Note: the PDK is modified. The flow below ran on IHP SG13G2 with a modified .lib file, in which the cells' delays, pin capacitances and power were randomly rescaled. The results are therefore not those of the original IHP SG13G2. The other PDK files (.lef, .gds, wire RC) are unchanged.

===== src/rtl/button_event_decoder_if.sv =====
// Button event bundle between the conditioned button level and
// the event consumers (control FSMs, menus).
interface button_event_decoder_if #(
  parameter int COUNT_WIDTH = 8
);
  logic                   btn_level;
  logic                   press_pulse;
  logic                   release_pulse;
  logic                   long_press_pulse;
  logic                   repeat_pulse;
  logic                   held;
  logic [COUNT_WIDTH-1:0] press_count;

  modport master (
    output btn_level,
    input  press_pulse,
    input  release_pulse,
    input  long_press_pulse,
    input  repeat_pulse,
    input  held,
    input  press_count
  );

  modport slave (
    input  btn_level,
    output press_pulse,
    output release_pulse,
    output long_press_pulse,
    output repeat_pulse,
    output held,
    output press_count
  );
endinterface


===== src/rtl/button_event_decoder.sv =====
// Turns a clean button level into one-cycle press/release/long/repeat
// events plus a held level and a wrapping press counter.
module button_event_decoder #(
  parameter int LONG_PRESS_CYCLES = 16,
  parameter int REPEAT_CYCLES     = 8,
  parameter int CNT_WIDTH         = 8,
  parameter int COUNT_WIDTH       = 8
) (
  input  logic                  clk,
  input  logic                  reset_n,
  button_event_decoder_if.slave bus
);

  typedef enum logic [1:0] {
    ARM,
    IDLE,
    PRESSED,
    LONG_HELD
  } state_t;

  localparam logic [CNT_WIDTH-1:0] LONG_LAST =
    CNT_WIDTH'(LONG_PRESS_CYCLES - 1);
  localparam logic [CNT_WIDTH-1:0] REP_LAST =
    CNT_WIDTH'(REPEAT_CYCLES - 1);
  localparam logic [CNT_WIDTH-1:0] T_ZERO = '0;
  localparam logic [CNT_WIDTH-1:0] T_ONE  = CNT_WIDTH'(1);
  localparam logic [COUNT_WIDTH-1:0] C_ONE = COUNT_WIDTH'(1);

  state_t                 state_q, state_d;
  logic [CNT_WIDTH-1:0]   timer_q, timer_d;
  logic [COUNT_WIDTH-1:0] cnt_q, cnt_d;
  logic                   press_q, press_d;
  logic                   rel_q, rel_d;
  logic                   long_q, long_d;
  logic                   rep_q, rep_d;
  logic                   held_q, held_d;
  logic                   btn;

  assign btn = bus.btn_level;

  always_ff @(posedge clk or negedge reset_n) begin
    if (!reset_n) begin
      state_q <= ARM;
      timer_q <= '0;
      cnt_q   <= '0;
      press_q <= 1'b0;
      rel_q   <= 1'b0;
      long_q  <= 1'b0;
      rep_q   <= 1'b0;
      held_q  <= 1'b0;
    end else begin
      state_q <= state_d;
      timer_q <= timer_d;
      cnt_q   <= cnt_d;
      press_q <= press_d;
      rel_q   <= rel_d;
      long_q  <= long_d;
      rep_q   <= rep_d;
      held_q  <= held_d;
    end
  end

  // Release is tested first so it always wins over long/repeat.
  always_comb begin
    state_d = state_q;
    timer_d = timer_q;
    cnt_d   = cnt_q;
    press_d = 1'b0;
    rel_d   = 1'b0;
    long_d  = 1'b0;
    rep_d   = 1'b0;
    held_d  = held_q;
    unique case (state_q)
      ARM: begin
        held_d = 1'b0;
        if (!btn) begin
          state_d = IDLE;
          timer_d = T_ZERO;
        end
      end
      IDLE: begin
        if (btn) begin
          state_d = PRESSED;
          timer_d = T_ZERO;
          press_d = 1'b1;
          held_d  = 1'b1;
          cnt_d   = cnt_q + C_ONE;
        end
      end
      PRESSED: begin
        if (!btn) begin
          state_d = IDLE;
          timer_d = T_ZERO;
          rel_d   = 1'b1;
          held_d  = 1'b0;
        end else if (timer_q == LONG_LAST) begin
          state_d = LONG_HELD;
          timer_d = T_ZERO;
          long_d  = 1'b1;
        end else begin
          timer_d = timer_q + T_ONE;
        end
      end
      LONG_HELD: begin
        if (!btn) begin
          state_d = IDLE;
          timer_d = T_ZERO;
          rel_d   = 1'b1;
          held_d  = 1'b0;
        end else if (timer_q == REP_LAST) begin
          timer_d = T_ZERO;
          rep_d   = 1'b1;
        end else begin
          timer_d = timer_q + T_ONE;
        end
      end
      default: begin
        state_d = ARM;
        timer_d = T_ZERO;
        held_d  = 1'b0;
      end
    endcase
  end

  assign bus.press_pulse      = press_q;
  assign bus.release_pulse    = rel_q;
  assign bus.long_press_pulse = long_q;
  assign bus.repeat_pulse     = rep_q;
  assign bus.held             = held_q;
  assign bus.press_count      = cnt_q;

endmodule


===== src/flat_wrapper.sv =====
// flat-port wrapper written by rule: the top's interface ports become plain ports
module button_event_decoder_flat 
#(
  parameter int LONG_PRESS_CYCLES = 16,
  parameter int REPEAT_CYCLES     = 8,
  parameter int CNT_WIDTH         = 8,
  parameter int COUNT_WIDTH       = 8
)
  (clk, reset_n, bus_btn_level, bus_press_pulse, bus_release_pulse, bus_long_press_pulse, bus_repeat_pulse, bus_held, bus_press_count);
  button_event_decoder_if #(.COUNT_WIDTH(COUNT_WIDTH)) bus_i ();
  input  logic clk;
  input  logic reset_n;
  input wire logic [$bits(bus_i.btn_level)-1:0] bus_btn_level;
  output wire logic [$bits(bus_i.press_pulse)-1:0] bus_press_pulse;
  output wire logic [$bits(bus_i.release_pulse)-1:0] bus_release_pulse;
  output wire logic [$bits(bus_i.long_press_pulse)-1:0] bus_long_press_pulse;
  output wire logic [$bits(bus_i.repeat_pulse)-1:0] bus_repeat_pulse;
  output wire logic [$bits(bus_i.held)-1:0] bus_held;
  output wire logic [$bits(bus_i.press_count)-1:0] bus_press_count;
  assign bus_i.btn_level = bus_btn_level;
  assign bus_press_pulse = bus_i.press_pulse;
  assign bus_release_pulse = bus_i.release_pulse;
  assign bus_long_press_pulse = bus_i.long_press_pulse;
  assign bus_repeat_pulse = bus_i.repeat_pulse;
  assign bus_held = bus_i.held;
  assign bus_press_count = bus_i.press_count;
  button_event_decoder #(.LONG_PRESS_CYCLES(LONG_PRESS_CYCLES), .REPEAT_CYCLES(REPEAT_CYCLES), .CNT_WIDTH(CNT_WIDTH), .COUNT_WIDTH(COUNT_WIDTH)) u_core (.clk(clk), .reset_n(reset_n), .bus(bus_i));
endmodule

===== config.mk =====
export PLATFORM = ihp-sg13g2
export DESIGN_NAME = button_event_decoder_flat
export DESIGN_NICKNAME = d
export VERILOG_FILES = /design/src/rtl/button_event_decoder_if.sv /design/src/rtl/button_event_decoder.sv /design/src/flat_wrapper.sv
export SDC_FILE = /design/constraint.sdc
export NUM_CORES = 1
export LEC_CHECK = 0
export ABC_AREA = 1
export BUFFER_PORTS_ARGS = -buffer_cell sg13g2_buf_2
export CAP_MARGIN = 40
export CORE_AREA = 20 20 83 86
export CTS_BUF_LIST = sg13g2_buf_16
export DETAILED_ROUTE_END_ITERATION = 8
export DIE_AREA = 0 0 103 106
export HOLD_SLACK_MARGIN = 0.03
export LIB_FILES = /design/modified/sg13g2_stdcell_typ_1p20V_25C.lib
export PLACE_DENSITY = 0.74
export SYNTH_ARGS = -nofsm -noshare
export SYNTH_HDL_FRONTEND = slang
export SYNTH_SLANG_ARGS = --single-unit

===== constraint.sdc =====
create_clock -name clk -period 1.3 [get_ports clk]
set_input_delay 0.195 -clock clk [delete_from_list [all_inputs] [get_ports clk]]
set_output_delay 0.195 -clock clk [all_outputs]
set_load 0.03 [all_outputs]

===== ihp-sg13g2_excerpts/config.mk =====
# From ihp-sg13g2/config.mk (excerpt)
# The design's config.mk overrides what is set with ?=.
export DONT_USE_CELLS += \
sg13g2_lgcp_1 \
sg13g2_sighold \
sg13g2_slgcp_1 \
sg13g2_dfrbp_2
export CORE_MARGIN ?= 17.5
export PLACE_DENSITY ?= 0.65
export MIN_ROUTING_LAYER    ?= Metal2
export MAX_ROUTING_LAYER    ?= Metal5

===== ihp-sg13g2_excerpts/tech.lef =====
# From ihp-sg13g2/lef/sg13g2_tech.lef (excerpt)
LAYER Metal2
  TYPE ROUTING ;
  DIRECTION VERTICAL ;
  PITCH 0.48 ;
  WIDTH 0.20 ;
END Metal2
LAYER Metal3
  TYPE ROUTING ;
  DIRECTION HORIZONTAL ;
  PITCH 0.42 ;
  WIDTH 0.20 ;
END Metal3
LAYER Metal4
  TYPE ROUTING ;
  DIRECTION VERTICAL ;
  PITCH 0.48 ;
  WIDTH 0.20 ;
END Metal4
LAYER Metal5
  TYPE ROUTING ;
  DIRECTION HORIZONTAL ;
  PITCH 0.42 ;
  WIDTH 0.20 ;
END Metal5
# From ihp-sg13g2/lef/sg13g2_stdcell.lef (excerpt)
SITE CoreSite
  CLASS CORE ;
  SIZE 0.48 BY 3.78 ;
END CoreSite

===== ihp-sg13g2_excerpts/setRC.tcl =====
# From ihp-sg13g2/setRC.tcl (excerpt)
# Resistance in kohm and capacitance in pF, per um of wire. Final timing uses extracted values instead.
set_layer_rc -layer Metal2 -resistance 2.53519E-03 -capacitance 1.69121E-04
set_layer_rc -layer Metal3 -resistance 1.54329E-03 -capacitance 1.82832E-04
set_layer_rc -layer Metal4 -resistance 6.31424E-04 -capacitance 1.66454E-04
set_layer_rc -layer Metal5 -resistance 6.84051E-04 -capacitance 8.57431E-05
set_wire_rc -signal -resistance 2.07259E-03 -capacitance 1.73072E-04
set_wire_rc -clock -resistance 2.48603E-03 -capacitance 1.44812E-04

===== ihp-sg13g2_excerpts/modified/cells.lib =====
/* modified .lib (not the original values) */
/* An excerpt, not the whole library; the values are the modified ones that the flow read. Cells:
   for some kinds of gate, the type with the most instances after synthesis of the first run. It
   also covers part of the worst setup path after synthesis of the first run. Delay tables are given
   for some arcs of that path, cut to the rows and columns near its slews and loads. Where several
   tables fit an arc's edges, the slowest sets its delay; tables that set no delay on this path are
   left out. The other tables are samples, cut to their first index points. Other cells, attributes
   and tables are omitted. */
/* /design/modified/sg13g2_stdcell_typ_1p20V_25C.lib (modified) */
library (sg13g2_stdcell_typ_1p20V_25C) {
  delay_model : table_lookup;
  capacitive_load_unit (1,pf);
  leakage_power_unit : "1pW";
  time_unit : "1ns";
  voltage_unit : "1V";
  nom_voltage : 1.2;
  power_lut_template (POWER_7x7ds1) {
    variable_1 : input_transition_time;
    variable_2 : total_output_net_capacitance;
  }
  lu_table_template (TIMING_DELAY_7x7ds1) {
    variable_1 : input_net_transition;
    variable_2 : total_output_net_capacitance;
  }
  power_lut_template (passive_POWER_7x1ds1) {
    variable_1 : input_transition_time;
  }
  cell (sg13g2_a22oi_1) {
    area : 10.8486;
    cell_leakage_power : 97.2055;
    pin (Y) {
      direction : "output";
      function : "!((A1*A2)+(B1*B2))";
      timing () {
        related_pin : "A1";
        timing_sense : negative_unate;
        timing_type : combinational;
        cell_rise (TIMING_DELAY_7x7ds1) {
          index_1 ("0.0186, 0.0966, 0.174");
          index_2 ("0.001, 0.0234");
          values ( \
            "0.087602, 0.300591", \
            "0.132885, 0.354547", \
            "0.159814, 0.399458" \
          );
        }
      }
    }
    pin (A1) {
      direction : "input";
      capacitance : 0.00344501;
    }
    pin (A2) {
      direction : "input";
      capacitance : 0.00343622;
    }
    pin (B1) {
      direction : "input";
      capacitance : 0.00337204;
    }
    pin (B2) {
      direction : "input";
      capacitance : 0.00334708;
    }
  }
  cell (sg13g2_dfrbpq_1) {
    area : 48.9888;
    cell_leakage_power : 423.728;
    pin (Q) {
      direction : "output";
      function : "IQ";
      timing () {
        related_pin : "CLK";
        timing_sense : non_unate;
        timing_type : rising_edge;
        cell_fall (TIMING_DELAY_7x7ds1) {
          index_1 ("0.0186, 0.0966, 0.174");
          index_2 ("0.001, 0.0234, 0.039");
          values ( \
            "0.197485, 0.267671, 0.311976", \
            "0.245624, 0.315972, 0.360452", \
            "0.277987, 0.348297, 0.392728" \
          );
        }
      }
    }
    pin (CLK) {
      direction : "input";
      capacitance : 0.00232653;
      internal_power () {
        rise_power (passive_POWER_7x1ds1) {
          index_1 ("0.0186, 0.0966, 0.174");
          values ( \
            "0.0109363, 0.0105539, 0.01058" \
          );
        }
      }
    }
    pin (D) {
      direction : "input";
      capacitance : 0.00119248;
    }
    pin (RESET_B) {
      direction : "input";
      capacitance : 0.00427279;
    }
    ff (IQ,IQN) {
      clear : "RESET_B'";
      clocked_on : "CLK";
      next_state : "D";
    }
  }
  cell (sg13g2_inv_1) {
    area : 5.4432;
    cell_leakage_power : 54.8128;
    pin (Y) {
      direction : "output";
      function : "!(A)";
      internal_power () {
        related_pin : "A";
        rise_power (POWER_7x7ds1) {
          index_1 ("0.0186, 0.0966");
          index_2 ("0.001, 0.0234, 0.039");
          values ( \
            "0.00112359, 0.00144487, 0.00144045", \
            "0.00112326, 0.00126603, 0.00132276" \
          );
        }
      }
    }
    pin (A) {
      direction : "input";
      capacitance : 0.00298215;
    }
  }
  cell (sg13g2_inv_2) {
    area : 7.2576;
    pin (Y) {
      direction : "output";
      function : "!(A)";
      timing () {
        related_pin : "A";
        timing_sense : negative_unate;
        timing_type : combinational;
        cell_rise (TIMING_DELAY_7x7ds1) {
          index_1 ("0.0966, 0.174");
          index_2 ("0.001, 0.0468");
          values ( \
            "0.0370299, 0.139388", \
            "0.0454592, 0.176116" \
          );
        }
      }
    }
    pin (A) {
      direction : "input";
      capacitance : 0.00590188;
    }
  }
  cell (sg13g2_nand2_1) {
    area : 7.2576;
    cell_leakage_power : 61.7467;
    pin (Y) {
      direction : "output";
      function : "!(A*B)";
      internal_power () {
        related_pin : "B";
        rise_power (POWER_7x7ds1) {
          index_1 ("0.0186, 0.0966");
          index_2 ("0.001, 0.0234");
          values ( \
            "0.00128516, 0.00138236", \
            "0.00118465, 0.00129268" \
          );
        }
      }
    }
    pin (A) {
      direction : "input";
      capacitance : 0.00279935;
    }
    pin (B) {
      direction : "input";
      capacitance : 0.00288878;
    }
  }
  cell (sg13g2_nand3_1) {
    area : 9.072;
    pin (Y) {
      direction : "output";
      function : "!(A*B*C)";
      timing () {
        related_pin : "A";
        timing_sense : negative_unate;
        timing_type : combinational;
        cell_fall (TIMING_DELAY_7x7ds1) {
          index_1 ("0.0186, 0.0966");
          index_2 ("0.001, 0.0234, 0.039, 0.0648");
          values ( \
            "0.0456868, 0.187453, 0.284238, 0.44399", \
            "0.0721974, 0.225764, 0.323101, 0.483233" \
          );
        }
      }
    }
    pin (A) {
      direction : "input";
      capacitance : 0.00279338;
    }
    pin (B) {
      direction : "input";
      capacitance : 0.00291921;
    }
    pin (C) {
      direction : "input";
      capacitance : 0.00288979;
    }
  }
  cell (sg13g2_nor2_2) {
    area : 10.8864;
    cell_leakage_power : 144.299;
    pin (Y) {
      direction : "output";
      function : "!(A+B)";
      timing () {
        related_pin : "A";
        timing_sense : negative_unate;
        timing_type : combinational;
        cell_rise (TIMING_DELAY_7x7ds1) {
          index_1 ("0.0186, 0.0966, 0.174");
          index_2 ("0.001, 0.0234");
          values ( \
            "0.0547585, 0.147622", \
            "0.0871921, 0.190288", \
            "0.103681, 0.223415" \
          );
        }
      }
    }
    pin (A) {
      direction : "input";
      capacitance : 0.00667382;
    }
    pin (B) {
      direction : "input";
      capacitance : 0.00644497;
    }
  }
  cell (sg13g2_o21ai_1) {
    area : 9.072;
    cell_leakage_power : 77.2504;
    pin (Y) {
      direction : "output";
      function : "!((A1+A2)*B1)";
      timing () {
        related_pin : "A1";
        timing_sense : negative_unate;
        timing_type : combinational;
        cell_rise (TIMING_DELAY_7x7ds1) {
          index_1 ("0.0186, 0.0966");
          index_2 ("0.001, 0.0234");
          values ( \
            "0.100262, 0.33544", \
            "0.143022, 0.384048" \
          );
        }
      }
    }
    pin (A1) {
      direction : "input";
      capacitance : 0.00296696;
    }
    pin (A2) {
      direction : "input";
      capacitance : 0.00293973;
    }
    pin (B1) {
      direction : "input";
      capacitance : 0.00282447;
    }
  }
  cell (sg13g2_xnor2_1) {
    area : 14.5152;
    cell_leakage_power : 87.6452;
    pin (Y) {
      direction : "output";
      function : "!(A^B)";
      timing () {
        related_pin : "B";
        timing_sense : positive_unate;
        timing_type : combinational;
        when : "A";
        cell_fall (TIMING_DELAY_7x7ds1) {
          index_1 ("0.0186, 0.0966, 0.174, 0.3294");
          index_2 ("0.001, 0.0234");
          values ( \
            "0.0827309, 0.187668", \
            "0.119552, 0.227264", \
            "0.14346, 0.252503", \
            "0.177738, 0.289816" \
          );
        }
      }
    }
    pin (A) {
      direction : "input";
      capacitance : 0.00618397;
    }
    pin (B) {
      direction : "input";
      capacitance : 0.00559714;
    }
  }
}

(results with the modified .lib)
### After elaboration in Yosys (flattened, before gate mapping)

Index checks and enable logic that the tools add are counted.

| word-level totals | value |
|---|---|
| bits in registers | 23 |
| output and inout bits | 13 |
| word-level logic and storage cells | 52 |
| input bits | 3 |

| cells by class | value |
|---|---|
| reduce and logical (&&, ||, !) cells | 7 |
| equality and inequality tests | 10 |
| multiplexer cells | 25 |
| add/subtract/negate cells | 2 |

Operator list:

| kind | count |
|---|---|
| 8-bit 2-to-1 mux | 6 |
| 8-bit case mux with 4 select lines | 1 |
| 8-bit by 1-bit adder with 8-bit output, second input constant | 2 |
| 1-bit 2-to-1 mux | 12 |
| 8-bit by 3-bit == test with 1-bit output, second input constant | 1 |
| 8-bit by 4-bit == test with 1-bit output, second input constant | 1 |
| 2-bit 2-to-1 mux | 4 |
| 2-bit inequality test, second input constant | 4 |
| 2-bit case mux with 3 select lines | 1 |
| 2-bit AND reduction | 3 |
| 2-bit == test, second input constant | 2 |
| 2-bit OR reduction | 2 |
| 3-bit by 2-bit inequality test with 1-bit output, second input constant | 1 |
| 1-bit case mux with 3 select lines | 1 |
| 3-bit AND reduction | 1 |
| 2-bit by 1-bit == test with 1-bit output, second input constant | 1 |
| 2-bit zero test | 1 |

### Depth between registers and ports, before layout

Gate-level depths: netlist of the first run.

| depth | value |
|---|---|
| word-level depth | 4 |
| depth in mapped cells | 9 |
| gate-level depth less buffers | 9 |

### Worst setup path before layout of the first run

No wires, ideal clock.

| timing path | value |
|---|---|
| path type | register to register |
| from | register u_core.state_q[1] |
| to | register u_core.cnt_q[5] (netlist: u_core.bus.press_count[5]) |
| clock period less this slack | 1.136 ns |
| data arrival time | 0.967 ns |
| data required time | 1.131 ns |
| buffers on the path | 0 |
| slack | 0.164 ns |
| cell stages (with the launch flop) | 8 |
| cells stage by stage | dfrbpq_1 -> inv_4 -> nand3_1 -> inv_4 -> nand3_1 -> inv_2 -> nand3_1 -> xnor2_1 |

| between the ends | value |
|---|---|
| cells in the longest elaborated chain, start to end | 2 |

RTL lines:

| what | line | source |
|---|---|---|
| start, declared | button_event_decoder.sv:29 | `state_t state_q, state_d;` |
| start signal, assigned | button_event_decoder.sv:52 | `state_q <= state_d;` |
| 2-bit by 1-bit == test with 1-bit output | button_event_decoder.sv:73 | `unique case (state_q)` |
| 2-bit AND reduction (no source line) | n/a |  |
| end signal, assigned | button_event_decoder.sv:54 | `cnt_q <= cnt_d;` |
| end, declared | button_event_decoder.sv:31 | `logic [COUNT_WIDTH-1:0] cnt_q, cnt_d;` |

Every way passes these cells.
A chain may end at the register's enable or synchronous reset.

### Worst setup path after layout of the first run

| timing path | value |
|---|---|
| from | register u_core.timer_q[0] |
| to | register u_core.timer_q[7] |

| between the ends | value |
|---|---|
| cells in the longest elaborated chain, start to end | 4 |
| elaborated cells on any way between the ends | 8 |
| classes of those cells | add/sub: 1; eq/ne: 2; mux: 5 |

RTL lines:

| what | line | source |
|---|---|---|
| start, declared | button_event_decoder.sv:30 | `logic [CNT_WIDTH-1:0] timer_q, timer_d;` |
| start signal, assigned | button_event_decoder.sv:53 | `timer_q <= timer_d;` |
| 8-bit by 1-bit adder with 8-bit output, or another cell as far along | button_event_decoder.sv:101, button_event_decoder.sv:114 |  |
| 8-bit 2-to-1 mux, on equally long branches | button_event_decoder.sv:110, button_event_decoder.sv:96 |  |
| 8-bit 2-to-1 mux, on equally long branches | button_event_decoder.sv:105, button_event_decoder.sv:91 |  |
| 8-bit case mux with 4 select lines (*) | button_event_decoder.sv:73 |  |

Mark *: on every way between the ends. The rest lies on a longest branch, timed or not.

### The excerpt's cells in the synthesized netlist of the first run

Instances and area:

| library cell | count | total area (um^2) |
|---|---|---|
| nand2_1 | 35 | 254.0 |
| inv_1 | 25 | 136.1 |
| dfrbpq_1 | 23 | 1126.7 |
| nand3_1 | 11 | 99.8 |
| o21ai_1 | 11 | 99.8 |
| xnor2_1 | 7 | 101.6 |
| nor2_2 | 2 | 21.8 |
| a22oi_1 | 1 | 10.8 |
| inv_2 | 1 | 7.3 |
| types not in the excerpt (6) | 13 | 132.5 |
| all cells | 129 | 1990.4 |

### Slew, load and delay along the worst setup path after synthesis of the first run

No wires, ideal clock.

| launch | value |
|---|---|
| path type | register to register |
| launch clock arrival | 0.0000 ns |

Arcs:

| library cell | arc | transitions | input slew (ns) | fanout | load (pF) | cell delay (ns) |
|---|---|---|---|---|---|---|
| dfrbpq_1 | CLK to Q | rise to fall | 0.0000 | 5 | 0.0228 | 0.2542 |
| inv_4 | A to Y | fall to rise | 0.0984 | 2 | 0.0057 | 0.0397 |
| nand3_1 | A to Y | rise to fall | 0.0309 | 5 | 0.0253 | 0.2054 |
| inv_4 | A to Y | fall to rise | 0.2358 | 7 | 0.0191 | 0.0754 |
| nand3_1 | A to Y | rise to fall | 0.0655 | 2 | 0.0114 | 0.1306 |
| inv_2 | A to Y | fall to rise | 0.1469 | 2 | 0.0057 | 0.0548 |
| nand3_1 | A to Y | rise to fall | 0.0449 | 1 | 0.0056 | 0.0844 |
| xnor2_1 | B to Y | fall to fall | 0.1038 | 1 | 0.0012 | 0.1227 |

| end of the path | value |
|---|---|
| data arrival time | 0.9672 ns |
| data required time | 1.1310 ns |
| slack | 0.1639 ns |

(results with the modified .lib)
==> results by group, run 1 <==
Clock network
  – CTS Sinks: 23
  – CTS tree: built
  – CTS HTree Levels: 2
  – Clock Latency Late Sink: 0.23 ns
  – Clock root buffer: buf_16
  – CTS max path bufs: 2
  – Reg clk slew, reported paths: 0.04 ns
  – TritonCTS Buffers: 5

Power and ir drop
  – Total power: 2.20 mW
  – Static Leak: 74.4 nW
  – Pwr Density: 910 nW/um^2
  – Peak VDD IR: 0.00722 V

STA
  – FMAX: 822 MHz
  – Worst Max-Slew Pin Slew: 0.336 ns
  – Final setup fails: 0
  – Pins over their fanout limit: 0
  – Period utilization: 93.6%
  – Minimum clock period: 1.22 ns
  – Final setup margin: 0.0832 ns
  – Max-slew violation count: 0
  – Final hold viol count: 0
  – Slew HR: 86.6%
  – Worst Skew: 0.000584 ns
  – Setup TNS: 0 ns

Setup path
  – Worst Setup Path Type: reg2reg
  – CP required: 1.39 ns
  – R2r setup slk: 0.08 ns
  – R2r startpoint: u_core.timer_q[0]$_DFFE_PN0P_
  – Startpoint Class: register
  – Arr. time, crit path: 1.31 ns
  – CP max FO: 5
  – R2R Path End: u_core.timer_q[7]$_DFFE_PN0P_
  – R2R depth: 7
  – Worst setup EP type: register
  – Crit path from: u_core.timer_q[0]$_DFFE_PN0P_

Floorplan
  – Die extent in x: 103 um
  – Initial Util: 52.7%
  – Number of cell rows: 16
  – Core area: 3770 sq um
  – Count of pins on the block boundary: 16
  – Die outline area: 10900 sq um
  – # Taps: 0
  – Die H: 106 um

Placement
  – HPWL after DPL: 2290 um
  – IO Port Bufs: 15
  – Placed Cells: 149
  – Setup slack at placement: 0.0531 ns
  – Routability congestion estimate: 0.478

Global routing
  – Total congestion overflow: 0
  – Number of global-route vias before repair: 865
  – First-pass GRT wire length: 4910 um
  – Initial antenna violation count: 0
  – Largest net degree at the start of global routing: 9
  – Total GRT Usage: 4.29%

Drt
  – WL final: 3000 um
  – DRT Pass-1 Iters: 4
  – Average routed wire per standard cell: 19.3 um
  – Vias: 842
  – Initial DRC Count: 16
  – Vias per cell: 5.40
  – DRC Markers: 0
  – Post-detailed-route count of antenna-violating nets: 0

Synth
  – Syn avg cell area: 15.4 sq um
  – Ys Warns: 1
  – Distinct cells, synth: 15
  – Syn Nets: 132
  – Gate Count Post-Synth: 129
  – Sequential-to-total area share from yosys stat: 56.6%
  – Synth Cell Area: 1990 sq um
  – Seq cells post-synth: 23

Flow run
  – Max Cap Violations: 0

Finish
  – Layout Area Growth over Synthesis: 21.7%
  – Nets@finish: 160
  – Final non-filler cell total: 156
  – Fill cells: 204
  – Core Util, Final: 64.2%
  – Share of layout cells above drive strength 1: 20.5%
  – Antenna Cells: 0

Worst hold path
  – Hold path start: bus_btn_level
  – HP Class: in2reg
  – Hold endpoint: u_core.bus.release_pulse$_DFF_PN0_
  – Hold Path Depth: 4

Run status
  – Status: completed
stage by stage:
| stage | hold WS, ns | cell area, sq um |
|---|---|---|
| CTS | 0.274 | 2400 |
| finish | 0.283 | 2420 |
| global placement | 0.356 | 2160 |
| detailed placement | 0.356 | 2160 |
| floorplan | 0.319 | 1990 |
| global route | 0.291 | 2420 |
layout by cell type, fill, tap and decap left out, drive strengths merged:
master,netlist,layout
nand4,5,5
nand3,11,11
nor2,2,2
a22oi,1,1
buf,0,26
nor2b,1,1
inv,28,29
xnor2,7,7
o21ai,11,11
dfrbpq,23,23
nor3,1,1
nand2,36,36
nand2b,3,3
Yosys cell counts:
master     n  share of area (%)
inv_4      2                1.1
nor2_2     2                1.1
nand2b_1   3                1.4
nand4_1    5                2.7
nand2_2    1               0.55
inv_1     25                6.8
nor2b_1    1               0.46
a22oi_1    1               0.55
inv_2      1               0.36
o21ai_1   11                5.0
nor3_1     1               0.46
nand3_1   11                5.0
xnor2_1    7                5.1
nand2_1   35                 13
dfrbpq_1  23                 57
area by class of cell:
| cell class | count | area (sq um) | area share (%) |
|---|---|---|---|
| Sequential cell | 23 | 1130 | 46.7 |
| Multi-Input combinational cell | 78 | 713 | 29.4 |
| Clock buffer | 5 | 227 | 9.36 |
| Timing Repair Buffer | 21 | 180 | 7.42 |
| Inverter | 28 | 167 | 6.89 |
| Clock inverter | 1 | 5.44 | 0.225 |
sequential cells by signal, summed over array words and instances, names as in the netlist:
name                         cells
u_core.bus.held                  1
u_core.bus.repeat_pulse          1
u_core.bus.press_count           8
u_core.bus.press_pulse           1
u_core.bus.release_pulse         1
u_core.timer_q                   8
u_core.state_q                   2
u_core.bus.long_press_pulse      1
logic make-up (layout without fill, tap and decap cells):
logic type | Yosys count | after routing | synth area share [%]
AOI/OAI and AO/OA | 12 | 12 | 5.56
xor gates and xnor gates | 7 | 7 | 5.10
buffers and inverters | 28 | 55 | 8.30
DFF | 23 | 23 | 56.6
and+or+nand+nor | 59 | 59 | 24.4
routing by layer:
layer	wire length [um]	global-route usage (%)	vias to the layer above
Metal5	0	0	-
Metal4	27	0	0
Metal3	1280	6.68	6
Metal2	1700	11.1	362
Metal1	-	-	474
power breakdown:
part           internal, mW  switching, mW
Sequential             1.09         0.0778
Combinational        0.0954          0.178
Clock                 0.581          0.184
worst max-delay path by stage:
stage          slack, ns                                    end  depth (start not counted)
2_1_floorplan       0.16  u_core.bus.press_count[5]$_DFFE_PN0P_                          7
3_3_place_gp        0.13          u_core.timer_q[0]$_DFFE_PN0P_                          6
3_5_place_dp        0.05          u_core.timer_q[7]$_DFFE_PN0P_                          7
4_1_cts             0.03          u_core.timer_q[7]$_DFFE_PN0P_                          7
5_1_grt            -0.04          u_core.timer_q[0]$_DFFE_PN0P_                          5
6_report            0.08          u_core.timer_q[7]$_DFFE_PN0P_                          7
worst max-delay path, cell delays in order, from the launching register on:
cell,delay (ns)
dfrbpq_2,0.26
nand2_2,0.06
inv_2,0.05
nand2_2,0.07
nor2_2,0.17
nand3_1,0.22
nor3_2,0.14
nand2b_1,0.10
timing repair:
action	4_1_cts	5_1_grt
endpoints found under the setup margin	0	7
hold endpoints to repair	0	0
gates resized for setup	0	6
hold buffers	0	0
setup buffers	0	1
No activity file was read; power rests on OpenSTA's default activity.
==> run 2, diff against run 1 <==
--- a/config.mk
+++ b/config.mk
@@ -10,8 +10,10 @@
 export CAP_MARGIN = 40
 export CORE_AREA = 20 20 83 86
 export CTS_BUF_LIST = sg13g2_buf_16
+export CTS_CLUSTER_SIZE = 7
 export DETAILED_ROUTE_END_ITERATION = 8
 export DIE_AREA = 0 0 103 106
+export GPL_ROUTABILITY_DRIVEN = 0
 export HOLD_SLACK_MARGIN = 0.03
 export LIB_FILES = /design/modified/sg13g2_stdcell_typ_1p20V_25C.lib
 export PLACE_DENSITY = 0.74
==> constraint.sdc (replaced) <==
create_clock -name clk -period 1.5 [get_ports clk]
set_input_delay 0.225 -clock clk [delete_from_list [all_inputs] [get_ports clk]]
set_output_delay 0.225 -clock clk [all_outputs]
set_load 0.03 [all_outputs]
(results with the modified .lib)
==> results by group, run 2 (synthesized netlist as in run 1, its figures left out) <==
Setup path
  – Arr. time, crit path: 1.32 ns (was 1.31 ns)
  – Startpoint Class: register (unchanged)
  – R2r setup slk: 0.26 ns (was 0.08 ns)
  – R2R depth: 7 (unchanged)
  – CP max FO: 5 (unchanged)
  – Worst Setup Path Type: reg2reg (unchanged)
  – R2R Path End: u_core.timer_q[7]$_DFFE_PN0P_ (unchanged)
  – R2r startpoint: u_core.timer_q[0]$_DFFE_PN0P_ (unchanged)
  – Worst setup EP type: register (unchanged)
  – CP required: 1.58 ns (was 1.39 ns)

STA
  – Worst Skew: 0.00186 ns (was 0.000584 ns)
  – Pins over their fanout limit: 0 (unchanged)
  – Final hold viol count: 0 (unchanged)
  – FMAX: 806 MHz (was 822 MHz)
  – Period utilization: 82.7% (was 93.6%)
  – Final setup fails: 0 (unchanged)
  – RSZ-0062 raised after global routing: false
  – Setup TNS: 0 ns (unchanged)
  – Worst hold margin: 0.306 ns (was 0.283 ns)
  – Worst Max-Slew Pin Slew: 0.292 ns (was 0.336 ns)
  – Minimum clock period: 1.24 ns (was 1.22 ns)
  – Slew HR: 88.4% (was 86.6%)
  – Max-slew violation count: 0 (unchanged)
  – Final setup margin: 0.260 ns (was 0.0832 ns)

Finish
  – Antenna Cells: 0 (unchanged)
  – Multi-input logic area: 699 sq um (was 713 sq um)
  – Layout Area Growth over Synthesis: 20.1% (was 21.7%)
  – Share of layout cells above drive strength 1: 17.5% (was 20.5%)
  – Sequential Area: 1130 sq um (about the same)
  – Fill cells: 195 (was 204)
  – Most frequent cells in the layout: nand2_1, inv_1, dfrbpq_1 (unchanged)
  – Nets@finish: 158 (was 160)
  – Most common library cell in the layout ignoring fill and taps: nand2_1 (unchanged)

Floorplan
  – Die outline area: 10900 sq um (unchanged)
  – Die extent in x: 103 um (unchanged)
  – Count of pins on the block boundary: 16 (unchanged)
  – Initial Util: 52.7% (unchanged)
  – # Taps: 0 (unchanged)
  – Number of cell rows: 16 (unchanged)
  – Core area: 3770 sq um (unchanged)
  – Die H: 106 um (unchanged)

Placement
  – Setup slack at placement: 0.289 ns (was 0.0531 ns)
  – IO Port Bufs: 15 (unchanged)
  – HPWL after DPL: 2220 um (was 2290 um)

Global routing
  – Largest net degree at the start of global routing: 9 (unchanged)
  – Total congestion overflow: 0 (unchanged)
  – Number of global-route vias before repair: 840 (was 865)
  – Total GRT Usage: 3.92% (was 4.29%)
  – First-pass GRT wire length: 4670 um (was 4910 um)
  – Initial antenna violation count: 0 (unchanged)

Worst hold path
  – Hold endpoint: u_core.bus.release_pulse$_DFF_PN0_ (unchanged)
  – Hold Path Depth: 4 (unchanged)
  – Hold path start: bus_btn_level (unchanged)
  – HP Class: in2reg (unchanged)

Power and ir drop
  – Switching part of the total power: 19.7% (was 20.0%)
  – Peak VDD IR: 0.00478 V (was 0.00722 V)
  – Total power: 1.90 mW (was 2.20 mW)
  – Static Leak: 77.0 nW (was 74.4 nW)
  – P_int: 1.53 mW (was 1.76 mW)
  – Pwr Density: 795 nW/um^2 (was 910 nW/um^2)
  – Sequential Power Share: 53.1% (was 52.9%)
  – Net Switching: 0.374 mW (was 0.440 mW)
  – Combinational share of power: 12.0% (was 12.4%)
  – Clock share of power: 34.9% (was 34.7%)

Clock network
  – Reg clk slew, reported paths: 0.04 ns (about the same)
  – # hold bufs at CTS: 0 (unchanged)
  – CTS max path bufs: 2 (unchanged)
  – Clock Latency Late Sink: 0.23 ns (about the same)
  – Clock root buffer: buf_16 (unchanged)
  – CTS tree: built (unchanged)
  – Post CTS Setup Buffer Count: 0 (unchanged)
  – Post-CTS resize count: 0 (unchanged)
  – CTS HTree Levels: 2 (unchanged)
  – TritonCTS Buffers: 5 (unchanged)
  – CTS Sinks: 23 (unchanged)

Drt
  – WL final: 2840 um (was 3000 um)
  – DRC Markers: 0 (unchanged)
  – Average routed wire per standard cell: 18.4 um (was 19.3 um)
  – Vias: 839 (was 842)
  – Post-detailed-route count of antenna-violating nets: 0 (unchanged)
  – Initial DRC Count: 33 (was 16)
  – DRT Pass-1 Iters: 4 (unchanged)
  – Vias per cell: 5.45 (was 5.40)

Flow run
  – Max Cap Violations: 0 (unchanged)

Run status
  – Status: completed (unchanged)
-- run 2: cell count changes in the layout (fill, tap and decap cells not counted), moves of 2 or more --
cell,before,now
buf_1,6,3
dfrbpq_1,21,23
dfrbpq_2,2,0
nand2_1,33,35
nand2_2,3,1
-- run 2: final cells by class --
type | instances | share of cell area [%]
Sequential cell | 23 | 47.2
Clock buffer | 5 | 9.49
Clock inverter | 1 | 0.228
Inverter | 28 | 6.91
Timing Repair Buffer | 19 | 6.99
Multi-Input combinational cell | 78 | 29.2
-- run 2: worst max path at each step --
| stage | slack [ns] | startpoint | to | depth (start not counted) |
|---|---|---|---|---|
| floorplan | 0.36 | u_core.state_q[1]$_DFFE_PN0P_ | u_core.bus.press_count[5]$_DFFE_PN0P_ | 7 |
| global placement | 0.30 | u_core.timer_q[0]$_DFFE_PN0P_ | u_core.timer_q[7]$_DFFE_PN0P_ | 7 |
| detailed placement | 0.29 | u_core.timer_q[0]$_DFFE_PN0P_ | u_core.timer_q[7]$_DFFE_PN0P_ | 7 |
| CTS | 0.26 | u_core.timer_q[0]$_DFFE_PN0P_ | u_core.timer_q[7]$_DFFE_PN0P_ | 7 |
| global route | 0.12 | u_core.timer_q[0]$_DFFE_PN0P_ | u_core.timer_q[7]$_DFFE_PN0P_ | 7 |
| finish | 0.26 | u_core.timer_q[0]$_DFFE_PN0P_ | u_core.timer_q[7]$_DFFE_PN0P_ | 7 |
-- run 2: metal layers --
metal | up-vias | track usage [%] | wire length (um)
Metal2 | 357 | 9.01 | 1480
Metal3 | 8 | 6.95 | 1330
Metal4 | 0 | 0 | 31
Metal5 | - | 0 | 0
Metal1 | 474 | - | -
-- run 2: power by group through the flow --
stage | clock, mW | sequential, mW | combinational [mW]
floorplan | 0 | 1.08 | 0.0733
global placement | 0 | 1.02 | 0.232
detailed placement | 0 | 1.02 | 0.234
CTS | 0.672 | 1.01 | 0.236
global route | 0.699 | 1.02 | 0.252
finish | 0.662 | 1.01 | 0.229
-- run 2: worst max-delay path, stage by stage, from the launching register on --
cell,delay (ns)
dfrbpq_1,0.26
nand2_1,0.07
inv_1,0.08
nand2_2,0.08
nor2_2,0.16
nand3_1,0.17
nor3_1,0.16
nand2b_1,0.11
-- run 2: through the flow --
stage / cell area [sq um] / std cells / util (%)
floorplan: 1990 / 129 / -
global placement: 2160 / 148 / 57.2
CTS: 2390 / 154 / 63.3
detailed placement: 2160 / 148 / 57.2
global route: 2390 / 154 / 63.3
finish: 2390 / 154 / 63.3
==> run 3, diff against run 2 <==
--- a/config.mk
+++ b/config.mk
@@ -8,15 +8,15 @@
 export ABC_AREA = 1
 export BUFFER_PORTS_ARGS = -buffer_cell sg13g2_buf_2
 export CAP_MARGIN = 40
-export CORE_AREA = 20 20 83 86
+export CORE_MARGIN = 20
+export CORE_UTILIZATION = 50
 export CTS_BUF_LIST = sg13g2_buf_16
 export CTS_CLUSTER_SIZE = 7
 export DETAILED_ROUTE_END_ITERATION = 8
-export DIE_AREA = 0 0 103 106
 export GPL_ROUTABILITY_DRIVEN = 0
 export HOLD_SLACK_MARGIN = 0.03
 export LIB_FILES = /design/modified/sg13g2_stdcell_typ_1p20V_25C.lib
-export PLACE_DENSITY = 0.74
+export PLACE_DENSITY = 0.76
 export SYNTH_ARGS = -nofsm -noshare
 export SYNTH_HDL_FRONTEND = slang
 export SYNTH_SLANG_ARGS = --single-unit
==> constraint.sdc (replaced) <==
create_clock -name clk -period 1 [get_ports clk]
set_input_delay 0.15 -clock clk [delete_from_list [all_inputs] [get_ports clk]]
set_output_delay 0.15 -clock clk [all_outputs]
set_load 0.03 [all_outputs]
(results with the modified .lib)
==> results by group, run 3 (synthesized netlist as in run 1, its figures left out) <==
Run status
  – Status: finished, violations left (was completed)
  – Failing checks: setup timing

Drt
  – Post-detailed-route count of antenna-violating nets: 0 (unchanged)
  – DRT Pass-1 Iters: 4 (unchanged)
  – Vias per cell: 5.34 (was 5.45)
  – Metal3 WL: 1500 um (was 1330 um)
  – Vias: 1019 (was 839)
  – Average routed wire per standard cell: 19.8 um (was 18.4 um)
  – DRT Metal2 WL: 2210 um (was 1480 um)
  – WL final: 3780 um (was 2840 um)
  – Initial DRC Count: 55 (was 33)
  – WL Metal4: 67 um (was 31 um)
  – DRC Markers: 0 (unchanged)

STA
  – Pins over their fanout limit: 0 (unchanged)
  – Final hold viol count: 0 (unchanged)
  – RSZ-0062 raised after global routing: true (was false)
  – Period utilization: 115% (was 82.7%)
  – Final setup margin: -0.152 ns (was 0.260 ns)
  – Minimum clock period: 1.15 ns (was 1.24 ns)
  – Slew HR: 90.9% (was 88.4%)
  – Final setup fails: 14 (was 0)
  – Worst Skew: 0.00249 ns (was 0.00186 ns)
  – Max-slew violation count: 0 (unchanged)
  – FMAX: 868 MHz (was 806 MHz)
  – Worst Max-Slew Pin Slew: 0.228 ns (was 0.292 ns)

Finish
  – Final non-filler cell total: 191 (was 154)
  – Nets@finish: 193 (was 158)
  – Fill cells: 141 (was 195)
  – Antenna Cells: 0 (unchanged)
  – Share of layout cells above drive strength 1: 32.5% (was 17.5%)
  – Most frequent cells in the layout: buf_1, nand2_1, inv_1 (was nand2_1, inv_1, dfrbpq_1)
  – Most common library cell in the layout ignoring fill and taps: buf_1 (was nand2_1)
  – Layout Area Growth over Synthesis: 41.8% (was 20.1%)

Setup path
  – Crit path largest cell delay: 0.24 ns (was 0.26 ns)
  – Worst setup EP type: register (unchanged)
  – Arr. time, crit path: 1.24 ns (was 1.32 ns)
  – Buf/Inv on CP: 2 (was 1)
  – Worst path most repeated cell: nand2_2
  – Worst Setup Path Type: reg2reg (unchanged)
  – Crit-path slowest cell: dfrbpq_2 (was dfrbpq_1)
  – CP max FO: 5 (unchanged)
  – Critical path cell sequence: nand2_2 > inv_2 > nand2_2 > nor2_2 > buf_1 > xnor2_1 > nand3_1 > nand2_1 (was nand2_1 > inv_1 > nand2_2 > nor2_2 > nand3_1 > nor3_1 > nand2b_1)
  – Critical path's top delay family: simple AND/OR/NAND/NOR gates (unchanged)
  – Startpoint Class: register (unchanged)
  – CP required: 1.08 ns (was 1.58 ns)

Floorplan
  – Initial Util: 55.8% (was 52.7%)
  – # Taps: 0 (unchanged)
  – Count of pins on the block boundary: 16 (unchanged)
  – Die outline area: 10600 sq um (was 10900 sq um)
  – Die H: 103 um (was 106 um)
  – Number of cell rows: 15 (was 16)
  – Die extent in x: 103 um (about the same)
  – Core area: 3570 sq um (was 3770 sq um)

Clock network
  – CTS tree: built (unchanged)
  – CTS max path bufs: 2 (unchanged)
  – Reg clk slew, reported paths: 0.04 ns (about the same)
  – TritonCTS Buffers: 5 (unchanged)
  – # hold bufs at CTS: 0 (unchanged)
  – Clock root buffer: buf_16 (unchanged)
  – CTS Sinks: 23 (unchanged)
  – CTS HTree Levels: 2 (unchanged)
  – Clock Latency Late Sink: 0.23 ns (about the same)

Global routing
  – Total congestion overflow: 0 (unchanged)
  – Total GRT Usage: 5.24% (was 3.92%)
  – First-pass GRT wire length: 6200 um (was 4670 um)
  – Initial antenna violation count: 0 (unchanged)
  – Largest net degree at the start of global routing: 9 (unchanged)
  – Number of global-route vias before repair: 1020 (was 840)

Placement
  – HPWL after DPL: 2580 um (was 2220 um)
  – Setup slack at placement: -0.156 ns (was 0.289 ns)
  – IO Port Bufs: 15 (unchanged)
  – Placed Cells: 171 (was 148)

Power and ir drop
  – Pwr Density: 1120 nW/um^2 (was 795 nW/um^2)
  – Clock share of power: 32.2% (was 34.9%)
  – P_int: 2.49 mW (was 1.53 mW)
  – Sequential Power Share: 48.9% (was 53.1%)
  – Static Leak: 53.0 nW (was 77.0 nW)
  – Switching part of the total power: 21.3% (was 19.7%)
  – Net Switching: 0.672 mW (was 0.374 mW)
  – Combinational share of power: 19.0% (was 12.0%)
  – Total power: 3.16 mW (was 1.90 mW)
  – Peak VDD IR: 0.0104 V (was 0.00478 V)

Worst hold path
  – HP Class: in2async (was in2reg)

Flow run
  – Max Cap Violations: 0 (unchanged)
[run 3: worst paths after layout]
| check | slack, ns | startpoint | end | cells after the start |
|---|---|---|---|---|
| min in group clk | 0.29 | bus_btn_level | u_core.state_q[0]$_DFFE_PN0P_ | 4 |
| setup reg to reg | -0.15 | u_core.timer_q[0]$_DFFE_PN0P_ | u_core.timer_q[4]$_DFFE_PN0P_ | 8 |
| hold / removal | 0.25 | reset_n | u_core.timer_q[4]$_DFFE_PN0P_ | 1 |
| setup / recovery | -0.15 | u_core.timer_q[0]$_DFFE_PN0P_ | u_core.timer_q[4]$_DFFE_PN0P_ | 8 |
| max in group asynchronous | 0.38 | reset_n | u_core.bus.press_count[2]$_DFFE_PN0P_ | 2 |
| hold reg to reg | 0.38 | u_core.bus.held$_DFFE_PN0P_ | u_core.bus.held$_DFFE_PN0P_ | 2 |
[run 3: final cells by class]
| cell class | instances | area, sq um | area share, % |
|---|---|---|---|
| Sequential cell | 23 | 1140 | 40.5 |
| Clock inverter | 3 | 16.3 | 0.579 |
| Clock buffer | 5 | 227 | 8.04 |
| Timing Repair Buffer | 54 | 504 | 17.9 |
| Inverter | 28 | 185 | 6.56 |
| Multi-Input combinational cell | 78 | 746 | 26.4 |
[run 3: repair_timing]
| action | 4_1_cts | 5_1_grt |
|---|---|---|
| pin swaps | 8 | 10 |
| setup buffers | 10 | 5 |
| resized for setup | 21 | 11 |
| setup endpoints to repair | 19 | 22 |
[run 3: through the flow]
| stage | setup TNS [ns] | hold WS, ns | instance area [sq um] | util (%) |
|---|---|---|---|---|
| 2_1_floorplan | -0.253 | 0.274 | 2010 | - |
| 3_3_place_gp | -0.439 | 0.359 | 2350 | 65.9 |
| 3_5_place_dp | -1.08 | 0.371 | 2350 | 65.9 |
| 4_1_cts | -0.859 | 0.248 | 2760 | 77.4 |
| 5_1_grt | -2.82 | 0.251 | 2820 | 79.1 |
| 6_report | -1.21 | 0.251 | 2820 | 79.1 |
[run 3: layer usage]
layer	vias up	global-route usage (%)	share of wire (%)
Metal1	545	-	-
Metal3	16	7.19	40
Metal2	458	14.8	59
Metal4	0	0	1.8
Metal5	-	0	0
[run 3: power by group through the flow]
stage | Sequential (mW) | Clock, mW | Combinational, mW
finish | 1.54 | 1.02 | 0.599
global route | 1.56 | 1.07 | 0.649
CTS | 1.53 | 1.02 | 0.552
detailed placement | 1.53 | 0 | 0.427
global placement | 1.52 | 0 | 0.415
floorplan | 1.63 | 0 | 0.114
[run 3: worst reg2reg max path, stage delays in order, from the launching register on]
cell      delay (ns)
dfrbpq_2        0.24
nand2_2         0.06
inv_2           0.04
nand2_2         0.05
nor2_2          0.15
buf_1           0.19
xnor2_1         0.11
nand3_1         0.10
nand2_1         0.05
